--- src/rtl/aux_run_ctrl_pkg.sv ---
// Shared definitions for the run/step/breakpoint controller: state width and state codes.
package aux_run_ctrl_pkg;

  // Width of the exported state code.
  localparam int unsigned RcStBit = 3;

  // Controller states; the encodings are visible on the state output.
  typedef enum logic [RcStBit-1:0] {
    RcStRun   = 3'd0,
    RcStPause = 3'd1,
    RcStStep  = 3'd2,
    RcStHalt  = 3'd3,
    RcStBreak = 3'd4
  } rc_state_e;

endpackage

--- src/rtl/aux_run_ctrl_debounce.sv ---
// Resume button conditioning: 2-flop synchroniser, stability counter, rising-edge pulse.
// A button held through reset must be released and pressed again before a pulse is produced.
module aux_debounce #(
  parameter int unsigned DebounceCnt = 4
) (
  input  logic clk,
  input  logic rst_n,
  input  logic resume,
  output logic press
);

  localparam int unsigned CntW = (DebounceCnt > 1) ? $clog2(DebounceCnt) : 1;
  localparam logic [CntW-1:0] CntMax = CntW'(DebounceCnt - 1);

  logic [1:0]      sync_q;
  logic [1:0]      prime_q;
  logic            level_q, level_d;
  logic [CntW-1:0] cnt_q, cnt_d;
  logic            armed_q, armed_d;
  logic            synced;
  logic            flip;
  logic            accept;

  assign synced = sync_q[1];

  // Synchroniser plus a fill marker telling when sync_q holds real samples.
  always_ff @(posedge clk or negedge rst_n) begin
    if (!rst_n) begin
      sync_q  <= 2'b00;
      prime_q <= 2'b00;
    end else begin
      sync_q  <= {sync_q[0], resume};
      prime_q <= {prime_q[0], 1'b1};
    end
  end

  // Level changes only after DebounceCnt consecutive samples that differ from it.
  always_comb begin
    flip    = (synced != level_q);
    accept  = flip && (cnt_q == CntMax);
    cnt_d   = '0;
    level_d = level_q;
    if (flip && !accept) begin
      cnt_d = cnt_q + CntW'(1);
    end
    if (accept) begin
      level_d = synced;
    end
    // Arm only once a real released sample is seen, so a held button never fires.
    armed_d = armed_q | (prime_q[1] & ~synced & ~level_q);
    press   = accept & synced & armed_q;
  end

  // Debounce state register.
  always_ff @(posedge clk or negedge rst_n) begin
    if (!rst_n) begin
      level_q <= 1'b0;
      cnt_q   <= '0;
      armed_q <= 1'b0;
    end else begin
      level_q <= level_d;
      cnt_q   <= cnt_d;
      armed_q <= armed_d;
    end
  end

endmodule

--- src/rtl/aux_run_ctrl.sv ---
// Run/step/breakpoint controller between the resume button and the core enable.
// Adds single-step, one PC breakpoint, debounced resume and a saturating breakpoint-stop count.
module aux_run_ctrl
  import aux_run_ctrl_pkg::*;
#(
  parameter int unsigned DebounceCnt  = 4,
  parameter bit          StartRunning = 1'b1,
  parameter int unsigned BpCntBit     = 16
) (
  input  logic                clk,
  input  logic                rst_n,
  input  logic                resume,
  input  logic                step_mode,
  input  logic                bp_en,
  input  logic [31:0]         bp_pc,
  input  logic [31:0]         pc,
  input  logic                halt,
  output logic                en,
  output logic [RcStBit-1:0]  state,
  output logic [BpCntBit-1:0] bp_cnt
);

  localparam rc_state_e ResetState = StartRunning ? RcStRun : RcStPause;

  rc_state_e           state_q, state_d;
  logic                skip_q, skip_d;
  logic [BpCntBit-1:0] bp_cnt_q, bp_cnt_d;
  logic                press;
  logic                halt_m;
  logic                bp_hit;

  aux_debounce #(
    .DebounceCnt(DebounceCnt)
  ) u_debounce (
    .clk   (clk),
    .rst_n (rst_n),
    .resume(resume),
    .press (press)
  );

  // skip masks the stop condition that just released us for one enabled cycle.
  assign halt_m = halt & ~skip_q;
  assign bp_hit = bp_en & (pc == bp_pc) & ~skip_q;

  // Next-state, enable, skip and breakpoint count.
  always_comb begin
    state_d  = state_q;
    skip_d   = skip_q;
    bp_cnt_d = bp_cnt_q;
    en       = 1'b0;
    unique case (state_q)
      RcStRun: begin
        en = ~halt_m & ~bp_hit;
        if (halt_m) begin
          state_d = RcStHalt;
        end else if (bp_hit) begin
          state_d = RcStBreak;
          if (bp_cnt_q != '1) begin
            bp_cnt_d = bp_cnt_q + BpCntBit'(1);
          end
        end else if (step_mode) begin
          state_d = RcStPause;
        end
      end
      RcStStep: begin
        en      = 1'b1;
        state_d = step_mode ? RcStPause : RcStRun;
      end
      RcStPause, RcStHalt, RcStBreak: begin
        if (press) begin
          state_d = step_mode ? RcStStep : RcStRun;
          skip_d  = 1'b1;
        end
      end
      default: begin
        state_d = ResetState;
      end
    endcase
    // Stop states never enable, so this clear cannot race the set above.
    if (en) begin
      skip_d = 1'b0;
    end
  end

  // State, skip and counter registers.
  always_ff @(posedge clk or negedge rst_n) begin
    if (!rst_n) begin
      state_q  <= ResetState;
      skip_q   <= 1'b0;
      bp_cnt_q <= '0;
    end else begin
      state_q  <= state_d;
      skip_q   <= skip_d;
      bp_cnt_q <= bp_cnt_d;
    end
  end

  assign state  = state_q;
  assign bp_cnt = bp_cnt_q;

endmodule
--- config.mk ---
export PLATFORM = asap7
export DESIGN_NAME = aux_run_ctrl
export DESIGN_NICKNAME = d
export VERILOG_FILES = /design/src/rtl/aux_run_ctrl_pkg.sv /design/src/rtl/aux_run_ctrl_debounce.sv /design/src/rtl/aux_run_ctrl.sv
export SDC_FILE = /design/constraint.sdc
export NUM_CORES = 1
export LEC_CHECK = 0
export ABC_AREA = 1
export BUFFER_PORTS_ARGS = -buffer_cell BUFx2_ASAP7_75t_R
export CORE_MARGIN = 1
export CORE_UTILIZATION = 30
export CORNER = WC
export CTS_CLUSTER_SIZE = 40
export DETAILED_ROUTE_END_ITERATION = 10
export SLEW_MARGIN = 20
export SYNTH_ARGS = -nofsm -noshare
export SYNTH_HDL_FRONTEND = slang
export SYNTH_SLANG_ARGS = --single-unit
--- constraint.sdc ---
# times in ps, capacitances in fF
create_clock -name clk -period 620 [get_ports clk]
set_input_delay 31 -clock clk [delete_from_list [all_inputs] [get_ports clk]]
set_output_delay 31 -clock clk [all_outputs]
set_load 2 [all_outputs]
## Word level (Yosys, flattened, before mapping)

Cells that the tools add are included.
Widths: inputs -> output; s select.

| storage, ports and cells | value |
|---|---|
| flip-flop bits (word level) | 28 |
| input port bits | 70 |
| output and inout port bits | 20 |
| logic and storage cells | 56 |

| operators by class | value |
|---|---|
| add/subtract/negate cells | 2 |
| equal/unequal tests | 10 |
| mux-type cells | 12 |
| bitwise logic cells | 14 |
| reduce and logical (&&, ||, !) cells | 10 |

Operators by type and width:

| kind | number |
|---|---|
| $eq 32x32->1 | 1 |
| $add 16x1->16 const B | 1 |
| $ne 16x16->1 const B | 1 |
| $mux 3 | 4 |
| $pmux 3 s3 | 1 |
| $and 1x1->1 | 8 |
| $eq 3x2->1 const B | 2 |
| $not 1->1 | 5 |
| $mux 1 | 4 |
| $mux 2 | 2 |
| $ne 4x4->1 const B | 1 |
| $reduce_and 2->1 | 2 |
| $reduce_and 4->1 | 1 |
| $reduce_bool 2->1 | 2 |
| $eq 3x1->1 const B | 1 |
| $eq 3x3->1 const B | 1 |
| $logic_not 3->1 | 1 |
| $reduce_or 3->1 | 1 |
| $add 2x1->2 const B | 1 |
| $eq 2x2->1 const B | 1 |
| $logic_and 1x1->1 | 2 |
| $ne 2x2->1 const B | 1 |
| $pmux 1 s2 | 1 |
| $logic_not 1->1 | 1 |
| 2 further kinds | 2 |

## Longest topological paths before layout

Gate-level depths: netlist of run 1.

| depth | value |
|---|---|
| word-level depth | 8 |
| gate-level depth with buffers | 12 |
| mapped depth without buffers | 11 |

## Hierarchy

A second synthesis of run 1 with hierarchy kept.

| second synthesis, totals | value |
|---|---|
| cell total of the unflattened synthesis | 397 |
| area, all modules | 48.201 µm² |

Modules (own cells, without submodules):

| module | instances | cells each | area each (µm²) | seq. area each (µm²) |
|---|---|---|---|---|
| aux_run_ctrl | 1 | 371 | 43.463 | 7.582 |
| aux_debounce | 1 | 26 | 4.738 | 3.033 |

## Least setup slack after synthesis of run 1

Ideal clock, no wire load.

| timing | value |
|---|---|
| path type | register to register |
| from | reg bp_cnt_q[1], in the netlist bp_cnt[1] |
| to | reg bp_cnt_q[1], in the netlist bp_cnt[1] |
| setup time | 38.1 ps |
| data arrival time | 436.4 ps |
| required time | 581.9 ps |
| setup slack | 145.5 ps |
| cell stages (with the launch flop) | 10 |
| path buffers | 1 |
| clock period less this slack | 474.5 ps |
| cells stage by stage | DFFASRHQNx1 > NOR2x2 > NAND3x2 > NOR2x2 > NAND3x2 > NOR3x2 > NAND3x2 > BUFx4f > NAND3x1 > AOI21x1 |

| between the ends | value |
|---|---|
| longest elaborated chain between the ends | 2 |
| elaborated cells between the ends (all ways) | 3 |
| classes of those cells | add/sub: 1; eq/ne: 1; reduce/logical: 1 |

RTL lines:

| item | line | RTL |
|---|---|---|
| from (decl) | aux_run_ctrl.sv:27 | `logic [BpCntBit-1:0] bp_cnt_q, bp_cnt_d;` |
| from (signal assigned) | aux_run_ctrl.sv:94 | `bp_cnt_q <= bp_cnt_d;` |
| parallel branches: the longest is 2 deep, another holds $add 16x1->16 | -- |  |

Several ways; the timed one is not identified.
A chain may end at the register's enable or synchronous reset.

## Worst setup path after layout of run 1

| timing | value |
|---|---|
| from | reg bp_cnt_q[1], in the netlist bp_cnt[1] |
| to | reg bp_cnt_q[12], in the netlist bp_cnt[12] |

Same word-level chain as after synthesis.

==> results.md, run 1 <==
- Outcome: finished, violations left
- Failing checks: hold timing
- Initial Utilization: 30.8%
- Pre-antenna DRT Iters: 4
- Max-Cap Viols: 0
- DRC marker count from the first detailed-route iteration: 45
- Tot Pwr: 129 uW
- Fmax: 1840 MHz
- Die area: 193 um2
- Register area share after synthesis: 25.1%
- CTS tree: built
- Total GRT Usage: 5.83%
- DRC: 0
- Final Util: 38.7%
- Post-Syn Area: 42.3 um2
- Xor/xnor share of the synthesized area: 5.30%
- Post-synthesis compound-gate area fraction: 19.4%
- Area growth syn-to-layout: 25.5%
- Simple-Gate Fraction of Synth Area: 39.5%
- PnR worst setup slack: 75.7 ps
- Vias/cell: 5.52
- Crit path required time: 670 ps
- Hold crit path type: in -> async
- Final count of negative-setup-slack endpoints: 0
- Fin. Hold Viols: 3
- Worst Skew: 4.85 ps
- CTS root buffer: BUFx4
- CTS buffer count: 3
- Placeable Area: 137 um2
- Worst Tran Pin Value: 191 ps
- I/O pin cnt: 90
- CTS Buffer Depth: 2
- Ys Warns: 1
- FF-to-FF End: bp_cnt[12]
- CP endpoint kind: flop
- Hold Worst Slack: -0.268 ps
- Layout net count: 556
- Fin area: 53.1 um2
- Adder-Cell Fraction of Synth Area: 0%
- Share of layout cells above drive strength 1: 29.7%
- Reg clk slew, reported paths: 43 ps
- Cell Pwr Density: 2430 mW/mm2
- Main combinational cell family by area after synthesis: simple AND/OR/NAND/NOR gates
- # rows: 43
- Die height: 13.9 um
- Pin count of the biggest net entering global routing: 29
- Max-slew violations: 0
- Fin crit period: 544 ps
- CP Class: reg -> reg
- WL final: 899 um
- Maximum fanout along the worst path: 8
- First-pass GRT wire length: 1480 um
- Period utilisation layout: 87.8%
- Detail Route Antenna Nets: 0
- Die Wd: 13.9 um
- Number of global-route vias before repair: 3225
- Flops & latches, synth: 28
- Dpl cells: 563
- Crit path DAT: 594 ps
- Startpoint Class: flop
- Cts repair resizes: 0
- Peak supply drop: 1190 uV
- Setup TNS: 0 ps
- Reg2Reg Setup Slack: 76 ps
- Slew headroom: 40.5%
- PortBufs: 89
- RR Startpoint: bp_cnt[1]
- Total congestion overflow: 0
- Final Instance Count excl. Fillers: 571
- Dpl ws: 81.6 ps
- Avg Inst Size Synth: 0.117 um2
- Clk Latency, worst-skew pair: 79 ps
- Synth cell types: 29
- Dpl hpwl: 824 um
- Post-DP Area: 52.4 um2
- Filler Cell Count: 731
- RSZ-0062 raised after global routing: no
- Gp weighted congestion: 0.541
- Cells after Synth: 361
- P_leak: 510 nW
- Ant. Diodes: 0
- DR vias: 3154
- H-tree depth: 1
- Reg2reg path depth: 9
- Clock Sinks: 28
- WL/cell: 1.57 um
-- cells in the final DEF, fill, tap and decap left out, types with 16 or more instances in the layout --
cell | synthesis | final
INVx1 | 90 | 90
TIEHIx1 | 1 | 29
DFFASRHQNx1 | 28 | 28
BUFx2 | 1 | 95
OAI22x1 | 21 | 21
NOR2x1 | 48 | 48
NAND3x1 | 17 | 17
AOI21x1 | 16 | 16
NAND2x1 | 60 | 60
-- metal layers --
layer / routed length, um / GRT usage (%) / vias to the layer above
M3: 419 / 11.5 / 158
M6: 0 / 0 / 0
M2: 349 / 12.8 / 1632
M7: 0 / 0 / -
M1: - / - / 1327
M5: 41 / 1.86 / 0
M4: 88 / 2.36 / 37
-- area by class of cell --
type	instances	area (um2)	share of cell area, %
clock buffer	4	0.481	0.905
multi-input combinational	235	27.2	51.1
tie	29	1.27	2.39
inverter	94	4.17	7.85
timing repair buffer	95	6.93	13.0
sequential	28	10.6	20.0
tap	86	2.51	4.72
-- worst max path at each step --
stage	startpoint	endpoint	cells after the start
floorplan	bp_cnt[1]	bp_cnt[1]	9
global placement	bp_cnt[1]	bp_cnt[12]	9
detailed placement	bp_cnt[1]	bp_cnt[12]	9
CTS	bp_cnt[1]	bp_cnt[12]	9
global route	bp_cnt[1]	bp_cnt[12]	9
finish	bp_cnt[1]	bp_cnt[12]	9
-- critical path: stages (launching register included) --
cell,delay [ps]
DFFASRHQNx1,119
NOR2x2,49
NAND3x2,38
NOR2x2,35
NAND3x2,42
NOR3x2,43
NAND3x2,56
BUFx2,76
NAND3x1,29
AOI21x1,23
-- synth_stat cells (all sizes together) --
master      n  area (um2)
INV        94        4.17
NAND2      62        5.54
NOR2       50        4.49
DFFASRHQN  28        10.6
NAND3      21        3.89
OAI22      21        3.06
AOI21      16        1.87
AND2       10       0.875
OAI21      10        1.17
XNOR2       9        1.44
AND3        6       0.525
AOI22       6       0.875
NOR3        6        1.22
OA21        6       0.612
XOR2        5       0.802
AO21        3       0.262
BUF         3       0.335
AND4        1       0.102
AO31        1       0.233
AO32        1       0.117
OR3         1      0.0875
TIEHI       1      0.0437
-- kinds of logic after synthesis --
kind of cell,after synthesis
AND/OR/NAND/NOR,157
buffers and inverters,97
AO/OA/AOI/OAI,64
flip-flops,28
XOR/XNOR,14
other,1
-- flip-flops by register name, indices dropped and copies added, names as in the netlist --
name,count
u_debounce.prime_q,2
state,3
u_debounce.level_q,1
u_debounce.cnt_q,2
skip_q,1
u_debounce.sync_q,2
bp_cnt,16
u_debounce.armed_q,1
-- power by group --
group	total, mW	internal [mW]	switching [mW]	leakage (nW)
clock network	0.0233	0.0111	0.0122	8.25
logic	0.0617	0.0277	0.0336	428
registers	0.0442	0.0395	0.00458	73.8
-- timing repair --
| action | in CTS | in global routing |
|---|---|---|
| hold buffers | 4 | 0 |
| hold endpoints to repair | 29 | 0 |
| setup endpoints to repair | 0 | 0 |
| setup buffers | 0 | 0 |
(Power assumes the default switching activity.)
==> run 2, diff against run 1 <==
--- a/config.mk
+++ b/config.mk
@@ -5,7 +5,6 @@
 export SDC_FILE = /design/constraint.sdc
 export NUM_CORES = 1
 export LEC_CHECK = 0
-export ABC_AREA = 1
 export BUFFER_PORTS_ARGS = -buffer_cell BUFx2_ASAP7_75t_R
 export CORE_MARGIN = 1
 export CORE_UTILIZATION = 30
==> run 2 against run 1 <==
- the flow still finishes with violations (hold timing)
- die area down 32%
- first-iteration DRC count is 84% lower
- largest cell class unchanged
- register-to-register slack got worse by 6 ps
- hold slack got worse by 0.37 ps
- sequential power fell by 7.7%
- final area fell by 30%
- core utilization is 4.3 points higher
- critical endpoint is now en
- maximum frequency shrank 9.2%
==> results.md, run 2 <==
- Xor/xnor share of the synthesized area: 17.1% (+12 points)
- Setup TNS: 0 ps (unchanged)
- Post-synthesis compound-gate area fraction: 16.5% (-2.8 points)
- Dpl hpwl: 512 um (-38%)
- Synth area leader: DFFASRHQNx1
- Ys flop type: DFFASRHQNx1
- Cells after Synth: 191 (-47%)
- H-tree depth: 1 (unchanged)
- # rows: 34 (-21%)
- CP endpoint kind: output port
- Adder-Cell Fraction of Synth Area: 0% (unchanged)
- P_leak: 367 nW (-28%)
- Seq pwr share: 39.9% (+5.7 points)
- Slew headroom: 41.9% (+1.4 points)
- Pin count of the biggest net entering global routing: 29 (unchanged)
- Fin crit period: 600 ps (+55.3 ps)
- Failing checks: hold timing
- Combinational fraction of design power: 45.5% (-2.3 points)
- WL/cell: 1.58 um (+0.23%)
- Crit path DAT: 569 ps (-26 ps)
- DRC marker count from the first detailed-route iteration: 7 (-84%)
- Asr flop ratio synth: 100% (unchanged)
- Final Util: 43.0% (+4.3 points)
- WL final: 606 um (-33%)
- Peak supply drop: 954 uV (-20%)
- Clock power share: 14.6% (-3.5 points)
- Max-Cap Viols: 0 (unchanged)
- CTS buffer count: 3 (unchanged)
- Worst Tran Pin Value: 186 ps (-4.50 ps)
- Fmax: 1670 MHz (-9.2%)
- First-pass GRT wire length: 955 um (-35%)
- Total congestion overflow: 0 (unchanged)
- Final count of negative-setup-slack endpoints: 0 (unchanged)
- Post-Syn Area: 26.9 um2 (-36%)
- Switching share of power: 34.3% (-4.7 points)
- Crit path required time: 589 ps (-81 ps)
- DR vias: 2144 (-32%)
- DRC: 0 (unchanged)
- Hold Worst Slack: -0.636 ps (-0.368 ps)
- Outcome: finished, violations left
- Startpoint Class: flop
- Commonest non-fill, non-tap cell in the layout: BUFx2
- Maximum fanout along the worst path: 3 (-5)
- Clock Sinks: 28 (unchanged)
- Max-slew violations: 0 (unchanged)
- Ys Warns: 1 (unchanged)
- I/O pin cnt: 90 (unchanged)
- Die Wd: 11.5 um (-17%)
- Period utilisation layout: 96.7% (+8.9 points)
- Synth cell types: 26 (-10%)
- Die height: 11.5 um (-17%)
- Placeable Area: 86.3 um2 (-37%)
- Worst Skew: 7.84 ps (+2.99 ps)
- Flops & latches, synth: 28 (unchanged)
- Commonest non-fill, non-tap cells in the layout: BUFx2, INVx1, TIEHIx1, DFFASRHQNx1, XOR2x2
- PortBufs: 89 (unchanged)
- Detail Route Antenna Nets: 0 (unchanged)
- Hold crit path type: in -> async
- Main combinational cell family by area after synthesis: simple AND/OR/NAND/NOR gates
- Clk Latency, worst-skew pair: 73 ps (-5 ps)
- Synth top cells by count: INVx1, DFFASRHQNx1, XOR2x2
- Pre-antenna DRT Iters: 3 (-1)
- Register area share after synthesis: 39.4% (+14 points)
- Layout net count: 388 (-30%)
- Simple-Gate Fraction of Synth Area: 18.9% (-21 points)
- Gp weighted congestion: 0.544 (+0.57%)
- Fin. Hold Viols: 5 (+2)
- CTS tree: built
- Initial Utilization: 31.2% (+0.37 points)
- Flip-flop count of the largest register after layout: 16 (unchanged)
- RSZ-0062 raised after global routing: no
- Top-count cell post-synth: INVx1
- Area contributors post-synth: DFFASRHQNx1, XOR2x2, INVx1, OR4x2, OAI22x1
- Pint: 66.7 uW (-15%)
- Vias/cell: 5.58 (+1.1%)
- Top cell type's share of synthesized area: 39.4% (+14 points)
- Avg Inst Size Synth: 0.141 um2 (+20%)
- Area growth syn-to-layout: 37.9%
- Die area: 132 um2 (-32%)
- Cts repair resizes: 0 (unchanged)
- Number of global-route vias before repair: 2093 (-35%)
- P_sw: 35.0 uW (-31%)
- Share of layout cells above drive strength 1: 46.5% (+17 points)
- CP Class: reg -> out
- Ant. Diodes: 0 (unchanged)
- CTS root buffer: BUFx2
- Reg clk slew, reported paths: 65 ps (+21 ps)
- CTS Buffer Depth: 2 (unchanged)
- Total GRT Usage: 5.51% (-0.32 points)
- Cell Pwr Density: 2750 mW/mm2 (+13%)
## run 2: cell types whose count changed in the layout (fill, tap and decap cells not counted), moves of 12 or more
cell / delta
NAND2x1: -54
INVx1: -45
NOR2x1: -41
NAND3x1: -17
AOI21x1: -15
OR4x2: +13
OAI22x1: -12
## run 2: power by group through the flow
stage          clock [mW]  sequential (mW)  combinational, mW
6_report           0.0149           0.0408             0.0464
5_1_grt            0.0164           0.0410             0.0491
4_1_cts            0.0157           0.0408             0.0466
3_5_place_dp            0           0.0419             0.0460
3_3_place_gp            0           0.0418             0.0461
2_1_floorplan           0           0.0413             0.0332
## run 2: cell type report
type / count / area, um2
Inverter: 45 / 1.97
Fill cell: 438 / 49.1
Tap cell: 68 / 1.98
Clock buffer: 3 / 0.219
Timing Repair Buffer: 95 / 6.93
Tie cell: 29 / 1.27
Sequential cell: 28 / 10.6
Multi-Input combinational cell: 116 / 14.1
## run 2: stage by stage
stage	area (um2)	std cells	setup slack (ps)	total power [mW]
final	37.1	384	20.4	0.102
after global routing	37.1	384	3.40	0.107
after CTS	37.0	383	5.22	0.103
after detailed placement	36.5	376	69.7	0.0879
after global placement	36.5	376	77.0	0.0878
after floorplan	28.1	219	88.4	0.0745
## run 2: worst max-delay path, cell delays in order (launching register included)
cell	delay (ps)
DFFASRHQNx1	109
NAND2x1	20
AO21x1	33
OR4x2	64
OR4x2	73
OR5x2	86
AO21x1	44
AND2x2	32
BUFx2	32
## run 2: worst paths after layout
path                                  startpoint  slack (ps)  depth (start not counted)                    end
min in group clk                            halt          10                          4               state[2]
min reg2reg                u_debounce.prime_q[0]          64                          1  u_debounce.prime_q[1]
max                                       skip_q          20                          8                     en
min                                        rst_n        -0.6                          2  u_debounce.prime_q[0]
max reg2reg                            bp_cnt[1]          70                          7             bp_cnt[12]
max in group asynchronous                  rst_n         570                          2    u_debounce.cnt_q[1]
## run 2: repair_timing
action / 4_1_cts / 5_1_grt
hold buffers: 4 / 0
setup buffers: 0 / 1
endpoints found under the hold margin: 29 / 0
setup endpoints to repair: 0 / 1
## run 2: kinds of logic after synthesis
logic type,Yosys count
XOR/XNOR,28
flip-flops,28
AO/OA/AOI/OAI,36
AND/OR/NAND/NOR,52
other,1
buffers and inverters,46
## run 2: per-layer routing
layer	vias to the layer above	global-route usage [%]	part of all wire [%]	routed length [um]
M7	-	0	0	0
M6	0	0	0	0
M5	0	1.93	4.3	26
M4	27	2.16	13	80
M3	154	9.37	41	246
M2	1114	13.8	42	252
M1	849	-	-	-
==> run 3, diff against run 2 <==
--- a/config.mk
+++ b/config.mk
@@ -5,6 +5,7 @@
 export SDC_FILE = /design/constraint.sdc
 export NUM_CORES = 1
 export LEC_CHECK = 0
+export ABC_CLOCK_PERIOD_IN_PS = 735
 export BUFFER_PORTS_ARGS = -buffer_cell BUFx2_ASAP7_75t_R
 export CORE_MARGIN = 1
 export CORE_UTILIZATION = 30
==> constraint.sdc (replaced) <==
# times in ps, capacitances in fF
create_clock -name clk -period 735 [get_ports clk]
set_input_delay 36.75 -clock clk [delete_from_list [all_inputs] [get_ports clk]]
set_output_delay 36.75 -clock clk [all_outputs]
set_load 2 [all_outputs]
==> run 3 against run 2 <==
- the run now ends clean
- critical endpoint unchanged
- via count up 0.65%
- die area unchanged
- flip-flop and latch count unchanged
- hold slack gained 1.5 ps
- critical path type unchanged
- routed wire length grew 1.7%
- worst setup slack gained 87 ps
- largest cell class unchanged
- sequential share of layout area increased by 0.056 points
- final area decreased by 0.20%
- core utilization is 0.085 points lower
- non-clock buffer count is 2 lower
- critical path depth unchanged
- clock power is 5% lower
==> results.md, run 3 (synthesized netlist as in run 2, its figures left out) <==
- WL/cell: 1.61 um (+1.9%)
- Worst Skew: 8.77 ps (+0.929 ps)
- Ant. Diodes: 0 (unchanged)
- Startpoint Class: flop
- Commonest non-fill, non-tap cell in the layout: BUFx2
- WL M3: 247 um (+0.41%)
- Hold crit path type: in -> async
- WL final: 616 um (+1.7%)
- Cell Pwr Density: 2360 mW/mm2 (-14%)
- Critical-path top delay cell: DFFASRHQNx1
- Detail Route Antenna Nets: 0 (unchanged)
- Number of global-route vias before repair: 2070 (-1.1%)
- RR Startpoint: bp_cnt[1]
- H-tree depth: 1 (unchanged)
- Vias/cell: 5.63 (+0.92%)
- P_leak: 365 nW (-0.55%)
- Total GRT Usage: 5.62% (+0.11 points)
- First-pass GRT wire length: 967 um (+1.3%)
- Outcome: completed
- CP Class: reg -> out
- Peak supply drop: 759 uV (-20%)
- Routed wl M4: 75 um (-6.3%)
- Layout net count: 386 (-0.52%)
- Share of layout cells above drive strength 1: 46.3% (-0.17 points)
- Total congestion overflow: 0 (unchanged)
- Critical Path Source: skip_q
- Area of the multi-input gates: 14.1 um2 (unchanged)
- DRC marker count from the first detailed-route iteration: 42 (+35)
- Reg clk slew, reported paths: 72 ps (+7 ps)
- Slowest stage delay, CP: 121 ps (+12 ps)
- Die area: 132 um2 (unchanged)
- Fmax: 1590 MHz
- Worst-path cell chain: NAND2x1 -> AO21x1 -> OR4x2 -> OR4x2 -> OR5x2 -> AO21x1 -> AND2x2 -> BUFx2
- Fin. Hold Viols: 0 (-5)
- DR vias: 2158 (+0.65%)
- Top Layer Used: M5
- # rows: 34 (unchanged)
- Placeable Area: 86.3 um2 (unchanged)
- Commonest non-fill, non-tap cells in the layout: BUFx2, INVx1, TIEHIx1, DFFASRHQNx1, XOR2x2
- Setup TNS: 0 ps (unchanged)
- DRC: 0 (unchanged)
- Hold Worst Slack: 0.894 ps (+1.53 ps)
- Clock Sinks: 28 (unchanged)
- Slew headroom: 42.0% (+0.090 points)
- CTS buffer count: 3 (unchanged)
- Filler Cell Count: 481 (+9.8%)
- Final count of negative-setup-slack endpoints: 0 (unchanged)
- Area growth syn-to-layout: 37.6%
- Pin count of the biggest net entering global routing: 29 (unchanged)
- CTS Buffer Depth: 2 (unchanged)
- Max-Cap Viols: 0 (unchanged)
- Cts repair resizes: 0 (unchanged)
- CTS root buffer: BUFx2
- Dpl hpwl: 516 um (+0.88%)
- Pre-antenna DRT Iters: 2 (-1)
- Max-slew violations: 0 (unchanged)
- Period utilisation layout: 85.4%
- Crit path required time: 698 ps (+109 ps)
- RSZ-0062 raised after global routing: no
- Fin crit period: 628 ps
- Maximum fanout along the worst path: 4 (+1)
- Flip-flop count of the largest register after layout: 16 (unchanged)
- CP endpoint kind: output port
- Clk Latency, worst-skew pair: 77 ps (+3 ps)
- I/O pin cnt: 90 (unchanged)
- Initial Utilization: 31.2% (unchanged)
- Wire length on M2: 266 um (+5.6%)
- CTS tree: built
- Gp weighted congestion: 0.517 (-5.0%)
- Die height: 11.5 um (unchanged)
- Die Wd: 11.5 um (unchanged)
- PortBufs: 89 (unchanged)
- Crit path DAT: 591 ps (+22 ps)
- Register Area: 10.6 um2 (unchanged)
- Worst Tran Pin Value: 186 ps (-0.288 ps)
## run 3: metal layers
| layer | vias to the layer above | GRT usage [%] |
|---|---|---|
| M5 | 0 | 1.99 |
| M6 | 0 | 0 |
| M7 | - | 0 |
| M1 | 847 | - |
| M4 | 27 | 1.80 |
| M2 | 1141 | 14.7 |
| M3 | 143 | 9.34 |
## run 3: area by class of cell
class                   instances  share of cell area [%]
tie cells                      29                    3.42
well taps                      68                    5.35
multi-input cells             116                    38.2
inverters                      45                    5.31
flip-flops and latches         28                    28.7
clock buffers                   3                   0.590
repair buffers                 93                    18.3
clock inverters                 1                   0.197
## run 3: what timing repair did
action | CTS | global route
setup buffers | 0 | 0
hold buffers | 4 | 0
hold endpoints to repair | 29 | 0
## run 3: worst max-delay path, delay by kind of cell, from the launching register on
family	cells	cell delay (ps)
AND/OR/NAND/NOR	5	282
flip-flops	1	121
AO/OA/AOI/OAI	2	78
buffers and inverters	1	32
## run 3: report_power, final
group	leakage [nW]	switching, mW	internal (mW)	total (mW)
Combinational	296	0.0164	0.0223	0.0389
Clock	3.89	0.0103	0.00383	0.0141
Sequential	65.0	0.00373	0.0306	0.0344
## run 3: path summary, 6_finish.rpt
check                           slack [ps]  depth (start not counted)                   end
max in group asynchronous              685                          2             bp_cnt[9]
worst max register to register         151                          7            bp_cnt[12]
worst max-delay path                   107                          8                    en
min in group clk                        11                          4              state[2]
worst min register to register          65                          1  u_debounce.sync_q[1]
worst min-delay path                   0.9                          2  u_debounce.sync_q[0]
## run 3: metrics by stage
| stage | utilization (%) | cell area (um2) | total power [mW] | cells | setup slack (ps) |
|---|---|---|---|---|---|
| final | 43.0 | 37.0 | 0.0874 | 383 | 107 |
| after global routing | 43.0 | 37.0 | 0.0914 | 383 | 85.7 |
| after CTS | 43.0 | 37.0 | 0.0885 | 383 | 101 |
| after detailed placement | 42.3 | 36.5 | 0.0740 | 375 | 160 |
| after global placement | 42.3 | 36.5 | 0.0739 | 375 | 173 |
| after floorplan | - | 28.1 | 0.0629 | 219 | 203 |
